--- src/rtl/cordic_pipe_engine.sv ---
// Fully pipelined CORDIC engine for Givens-rotation QR.
// One micro-rotation per registered stage; vectoring, rotation and follow
// (replay of recorded direction bits) modes, with a valid/ready stream,
// global stall and a pass-through tag.
module cordic_pipe_engine #(
    parameter int DATA_W = 17,
    parameter int ANG_W  = 16,
    parameter int STAGES = 12,
    parameter int TAG_W  = 4
) (
    input  logic                clk,
    input  logic                rst_n,
    input  logic                in_valid,
    output logic                in_ready,
    input  logic [1:0]          in_mode,
    input  logic [DATA_W-1:0]   in_x,
    input  logic [DATA_W-1:0]   in_y,
    input  logic [ANG_W-1:0]    in_ang,
    input  logic [STAGES-1:0]   in_mu,
    input  logic                in_mu_inv,
    input  logic                in_bypass,
    input  logic [TAG_W-1:0]    in_tag,
    output logic                out_valid,
    input  logic                out_ready,
    output logic [DATA_W-1:0]   out_x,
    output logic [DATA_W-1:0]   out_y,
    output logic [ANG_W-1:0]    out_ang,
    output logic [STAGES-1:0]   out_mu,
    output logic                out_zero,
    output logic [TAG_W-1:0]    out_tag
);

    typedef enum logic [1:0] {
        MODE_VEC = 2'b00,
        MODE_ROT = 2'b01,
        MODE_FOL = 2'b10,
        MODE_RSV = 2'b11
    } mode_e;

    // Elementary angles atan(2^-i) in units of 2^-14 rad, scaled to ANG_W.
    function automatic logic signed [ANG_W-1:0] elem_ang(input int unsigned i);
        logic [15:0] t;
        case (i)
            0:       t = 16'd12867;
            1:       t = 16'd7596;
            2:       t = 16'd4013;
            3:       t = 16'd2037;
            4:       t = 16'd1022;
            5:       t = 16'd511;
            6:       t = 16'd255;
            7:       t = 16'd127;
            8:       t = 16'd63;
            9:       t = 16'd31;
            10:      t = 16'd15;
            11:      t = 16'd7;
            12:      t = 16'd3;
            13:      t = 16'd1;
            default: t = 16'd0;
        endcase
        return $signed(ANG_W'(t >> (16 - ANG_W)));
    endfunction

    // Stage registers
    logic signed [DATA_W-1:0] x_q     [STAGES];
    logic signed [DATA_W-1:0] y_q     [STAGES];
    logic signed [ANG_W-1:0]  ang_q   [STAGES];
    mode_e                    mode_q  [STAGES];
    logic                     inv_q   [STAGES];
    logic                     byp_q   [STAGES];
    logic                     zero_q  [STAGES];
    logic                     v_q     [STAGES];
    logic [TAG_W-1:0]         tag_q   [STAGES];
    logic [STAGES-1:0]        murec_q [STAGES];
    logic [STAGES-1:0]        mu_q    [STAGES];

    // Next-state values
    logic signed [DATA_W-1:0] x_d     [STAGES];
    logic signed [DATA_W-1:0] y_d     [STAGES];
    logic signed [ANG_W-1:0]  ang_d   [STAGES];
    mode_e                    mode_d  [STAGES];
    logic                     inv_d   [STAGES];
    logic                     byp_d   [STAGES];
    logic                     zero_d  [STAGES];
    logic                     v_d     [STAGES];
    logic [TAG_W-1:0]         tag_d   [STAGES];
    logic [STAGES-1:0]        murec_d [STAGES];
    logic [STAGES-1:0]        mu_d    [STAGES];

    // Per-stage operand sources (input port for stage 0, previous stage otherwise)
    logic signed [DATA_W-1:0] s_x     [STAGES];
    logic signed [DATA_W-1:0] s_y     [STAGES];
    logic signed [ANG_W-1:0]  s_ang   [STAGES];
    mode_e                    s_mode  [STAGES];
    logic                     s_inv   [STAGES];
    logic                     s_byp   [STAGES];
    logic                     s_zero  [STAGES];
    logic                     s_v     [STAGES];
    logic [TAG_W-1:0]         s_tag   [STAGES];
    logic [STAGES-1:0]        s_murec [STAGES];
    logic [STAGES-1:0]        s_mu    [STAGES];

    logic en;

    assign en       = !v_q[STAGES-1] || out_ready;
    assign in_ready = en;

    // Route each stage's operands: the input beat into stage 0, stage i-1 into stage i
    always_comb begin
        s_x[0]     = $signed(in_x);
        s_y[0]     = $signed(in_y);
        s_ang[0]   = (in_mode == MODE_ROT) ? $signed(in_ang) : '0;
        s_mode[0]  = mode_e'(in_mode);
        s_inv[0]   = in_mu_inv;
        s_byp[0]   = in_bypass;
        s_zero[0]  = (in_mode == MODE_VEC) && (in_x == '0) && (in_y == '0);
        s_v[0]     = in_valid;
        s_tag[0]   = in_tag;
        s_murec[0] = in_mu;
        s_mu[0]    = '0;
        for (int unsigned i = 1; i < STAGES; i++) begin
            s_x[i]     = x_q[i-1];
            s_y[i]     = y_q[i-1];
            s_ang[i]   = ang_q[i-1];
            s_mode[i]  = mode_q[i-1];
            s_inv[i]   = inv_q[i-1];
            s_byp[i]   = byp_q[i-1];
            s_zero[i]  = zero_q[i-1];
            s_v[i]     = v_q[i-1];
            s_tag[i]   = tag_q[i-1];
            s_murec[i] = murec_q[i-1];
            s_mu[i]    = mu_q[i-1];
        end
    end

    // Micro-rotation i: choose direction, update x/y/angle, record the mu bit
    always_comb begin
        logic                    dir;
        logic                    hold;
        logic signed [ANG_W-1:0] ang_n;
        dir   = 1'b0;
        hold  = 1'b0;
        ang_n = '0;
        for (int unsigned i = 0; i < STAGES; i++) begin
            x_d[i]     = s_x[i];
            y_d[i]     = s_y[i];
            ang_d[i]   = s_ang[i];
            mode_d[i]  = s_mode[i];
            inv_d[i]   = s_inv[i];
            byp_d[i]   = s_byp[i];
            zero_d[i]  = s_zero[i];
            v_d[i]     = s_v[i];
            tag_d[i]   = s_tag[i];
            murec_d[i] = s_murec[i];
            mu_d[i]    = s_mu[i];

            // Zero-input and bypassed follow beats keep x=y=ang and mu=0, so
            // their outputs land on the required values without an output mux.
            hold = s_zero[i] ||
                   (s_mode[i] != MODE_VEC && s_mode[i] != MODE_ROT && s_byp[i]);

            case (s_mode[i])
                MODE_VEC: dir = s_y[i][DATA_W-1];
                MODE_ROT: dir = ~s_ang[i][ANG_W-1];
                default:  dir = s_murec[i][i] ^ s_inv[i];
            endcase

            if (dir) begin
                ang_n = s_ang[i] - elem_ang(i);
            end else begin
                ang_n = s_ang[i] + elem_ang(i);
            end

            if (!hold) begin
                if (dir) begin
                    x_d[i] = s_x[i] - (s_y[i] >>> i);
                    y_d[i] = s_y[i] + (s_x[i] >>> i);
                end else begin
                    x_d[i] = s_x[i] + (s_y[i] >>> i);
                    y_d[i] = s_y[i] - (s_x[i] >>> i);
                end
                // Follow beats start at angle 0 and never accumulate.
                if (s_mode[i] == MODE_VEC || s_mode[i] == MODE_ROT) begin
                    ang_d[i] = ang_n;
                end
                mu_d[i][i] = dir;
            end
        end
    end

    // Pipeline registers: async clear, all stages advance together when enabled
    always_ff @(posedge clk or negedge rst_n) begin
        if (!rst_n) begin
            for (int unsigned i = 0; i < STAGES; i++) begin
                x_q[i]     <= '0;
                y_q[i]     <= '0;
                ang_q[i]   <= '0;
                mode_q[i]  <= MODE_VEC;
                inv_q[i]   <= 1'b0;
                byp_q[i]   <= 1'b0;
                zero_q[i]  <= 1'b0;
                v_q[i]     <= 1'b0;
                tag_q[i]   <= '0;
                murec_q[i] <= '0;
                mu_q[i]    <= '0;
            end
        end else if (en) begin
            for (int unsigned i = 0; i < STAGES; i++) begin
                x_q[i]     <= x_d[i];
                y_q[i]     <= y_d[i];
                ang_q[i]   <= ang_d[i];
                mode_q[i]  <= mode_d[i];
                inv_q[i]   <= inv_d[i];
                byp_q[i]   <= byp_d[i];
                zero_q[i]  <= zero_d[i];
                v_q[i]     <= v_d[i];
                tag_q[i]   <= tag_d[i];
                murec_q[i] <= murec_d[i];
                mu_q[i]    <= mu_d[i];
            end
        end
    end

    assign out_valid = v_q[STAGES-1];
    assign out_x     = x_q[STAGES-1];
    assign out_y     = y_q[STAGES-1];
    assign out_ang   = ang_q[STAGES-1];
    assign out_mu    = mu_q[STAGES-1];
    assign out_zero  = zero_q[STAGES-1];
    assign out_tag   = tag_q[STAGES-1];

endmodule

--- config.mk ---
export PLATFORM = asap7
export DESIGN_NAME = cordic_pipe_engine
export DESIGN_NICKNAME = d
export VERILOG_FILES = /design/src/rtl/cordic_pipe_engine.sv
export SDC_FILE = /design/constraint.sdc
export NUM_CORES = 2
export LEC_CHECK = 0
export BUFFER_PORTS_ARGS = -buffer_cell BUFx2_ASAP7_75t_R
export CAP_MARGIN = 10
export CORE_MARGIN = 1.5
export CORE_UTILIZATION = 49
export CORNER = BC
export DETAILED_ROUTE_END_ITERATION = 12
export GPL_ROUTABILITY_DRIVEN = 0
export GPL_TIMING_DRIVEN = 0
export PLACE_DENSITY = 0.64
export SYNTH_ARGS = -nofsm -noshare
export SYNTH_HDL_FRONTEND = slang
export SYNTH_SLANG_ARGS = --single-unit
--- constraint.sdc ---
# times in ps, capacitances in fF
create_clock -name clk -period 560 [get_ports clk]
set_clock_uncertainty 5 [all_clocks]
set_input_delay 112 -clock clk [delete_from_list [all_inputs] [get_ports clk]]
set_output_delay 112 -clock clk [all_outputs]
set_load 10 [all_outputs]
==> impl_results.md <==
- Worst path cell trace: BUFx3, INVx1, NAND2x1, BUFx2, AND3x1, XNOR2x2, FAx1, INVx1, OR4x1, AND2x2, OA211x2, AO21x1, AND5x1, OA31x2, AO21x1, AND2x2, OA211x2, XNOR2x2, AO21x1
- Routed len/inst: 3.347 um
- CTS Root Buffer Type: BUFx16f
- Skew-Pair Late Insertion Delay: 90 ps
- Async set-or-reset flop fraction in the synthesized netlist: 100.0%
- Slew Limit Fails: 0
- First-pass GRT wire length: 54560 um
- Die extent in y: 53.68 um
- 1st-pass router iterations: 4
- Ant. Diodes: 0
- Routed vias: 102000
- Hold Buf Count CTS: 0
- Yosys top cell area share: 25.91%
- Worst R2R End: s_x[27]$_DFFE_PN0P_
- Critical Path End Type: flip-flop
- Sum of buffers and inverters on the critical path: 4
- Post-route ant nets: 0
- Vias in the first global route: 86880
- Slew HR: 1.832%
- Via-to-Cell Ratio: 8.866
- Clock sinks: 860
- Drt total wl: 38510 um
- Num CTS Buffers: 52
- Initial Util: 49.21%
- Grt ovf: 0
- Worst path top cell family by delay: simple AND/OR/NAND/NOR gates
- Critical path origin: mode_d[5]$_DFFE_PN0P_
- Worst Tran Pin Value: 314.1 ps
- Deepest clock path buffer count: 3
- Hold path cells: 1
- GRT Total Usage: 15.26%
- Clk slew on worst S/H paths: 21 ps
- Crit Path Class: reg -> reg
- CP arrival: 614 ps
- # port buffers: 120
- Most frequent CP cell: AO21x1
- Syn_area_per_cell: 0.1276 um2
- Hold Startpoint: s_tag[27]$_DFFE_PN0P_
- Worst hold path type: reg -> reg
- M3 usage: 31.89%
- M4 GRT Util: 4.195%
- # IOs: 143
- Setup TNS: 0 ps
- R2R setup slack: 13 ps
- Unrepaired setup endpoints after global routing: false
- CTS resizes: 0
- Initial DRC count: 2736
- Final nets: 11010
- Cell count after synthesis: 9859
- Rows: 187
- Die area: 0.002881 mm2
- Achievable clock frequency: 1.829 GHz
- Outcome: completed
- Reg2reg start: mode_d[5]$_DFFE_PN0P_
- # DRC: 0
- Slowest CP cell: DFFASRHQNx1
- Synth top area cells: DFFASRHQNx1 (26%), XNOR2x2 (11%), AO21x1 (7.5%), AND2x2 (6.2%), BUFx2 (4.6%)
- Yosys warns: 1
- Worst endpoint required time: 627 ps
- Synth Flop Type: DFFASRHQNx1
- Worst r2r path cells: 19
- Layout cell share with drive strength beyond 1: 38.65%
- Sequential area share after synthesis: 25.91%
- CP max FO: 10
- DPL Wire Length: 29300 um
- Worst Hold End: s_tag[23]$_DFFE_PN0P_
- Most frequent cell after synthesis: AO21x1
- Fin crit share: 97.62%
- MaxCap Viol Count: 0
- Setup repair bufs after CTS: 0
- CTS tree: done
- Area Growth Syn to Fin: 7.624%
- Total core area: 0.002557 mm2
- Library cells used by synthesis: 58
- GRT busiest layer: M2
- CP Launch Type: flip-flop
- CP max stage delay: 45 ps
- Final Hold Fails: 0
- # fillers: 13700
- Final setup viols: 0
- Area leader, netlist: DFFASRHQNx1
- Most frequent cells after synthesis: AO21x1 (1082), AND2x2 (885), DFFASRHQNx1 (860)
- Die width: 53.68 um
- FF+latch count, synth: 860
- CTS H-tree lvls: 2
- Largest net degree at the start of global routing: 106
- M2 GRT Util: 34.51%
- Mapped Area: 0.001258 mm2
- Hold WS: 19.89 ps
- Min Tclk post-route: 546.7 ps
==> area by class of cell <==
class                           count  area (um2)  share of cell area [%]
Buffer                            851       63.23                   4.669
Clock buffer                       67       24.79                   1.830
Clock inverter                     28       4.943                  0.3649
Inverter                          616       27.15                   2.005
Multi-Input combinational cell   7530       841.9                   62.16
Sequential cell                   860       326.0                   24.07
Tap cell                          563       16.42                   1.212
Tie cell                          860       37.62                   2.777
Timing Repair Buffer              130       12.29                  0.9075
==> layout by cell type (no fill, tap or decap), types with 207 or more instances in the layout <==
cell type,synthesis,layout
AND2x2,885,885
AND3x1,426,426
OA21x2,351,351
AOI21x1,331,331
INVx1,606,606
TIEHIx1,1,860
XNOR2x2,838,838
NAND2x1,454,454
OR3x1,374,374
AND4x1,222,222
XOR2x2,220,220
AO21x1,1082,1082
DFFASRHQNx1,860,860
OA211x2,207,207
BUFx2,802,924
NOR2x1,406,406
OR4x1,287,287
==> metal layers <==
layer,vias up,wire [um]
M1,35640,-
M3,7858,19160
M7,-,8
M4,786,4708
M2,57690,13170
M5,25,1443
M6,7,18
==> registers in the layout (all words and copies together), names as in the netlist, 22 cells and up <==
register	flops
s_x	187
s_y	187
ang_q	176
mu_d	66
murec_d	66
s_tag	44
mode_d	22
==> worst max-delay path by stage <==
stage | endpoint | slack, ps | depth (start not counted)
final | s_x[27]$_DFFE_PN0P_ | 13 | 19
after global routing | in_ready | 7 | 6
after CTS | in_ready | 7 | 6
after detailed placement | in_ready | 14 | 8
after global placement | s_x[175]$_DFFE_PN0P_ | -944 | 1
after floorplan | s_x[27]$_DFFE_PN0P_ | 86 | 19
==> stage by stage <==
step	std cells	setup slack, ps	cell area, um2	util (%)
after detailed placement	11410	14.44	1324	51.79
final	11510	13.34	1354	52.96
after global placement	11400	-943.6	1321	51.66
after global routing	11510	7.324	1354	52.96
after CTS	11500	7.134	1354	52.94
after floorplan	10720	85.68	1296	-
==> logic make-up (layout without fill, tap and decap cells) <==
family | count (synthesis) | count (layout) | synth area share (%)
AND/OR/NAND/NOR | 3524 | 3524 | 26.09
AO/OA/AOI/OAI | 2725 | 2725 | 24.77
buffers and inverters | 1468 | 1692 | 7.188
XOR/XNOR | 1069 | 1069 | 13.64
flip-flops | 860 | 860 | 25.91
adder cells (fa/ha/maj) | 212 | 212 | 2.408
other | 1 | 860 | 0.003476
Power is not shown: default switching activity piles up to over one toggle a cycle in this logic, so the estimate is an artifact.
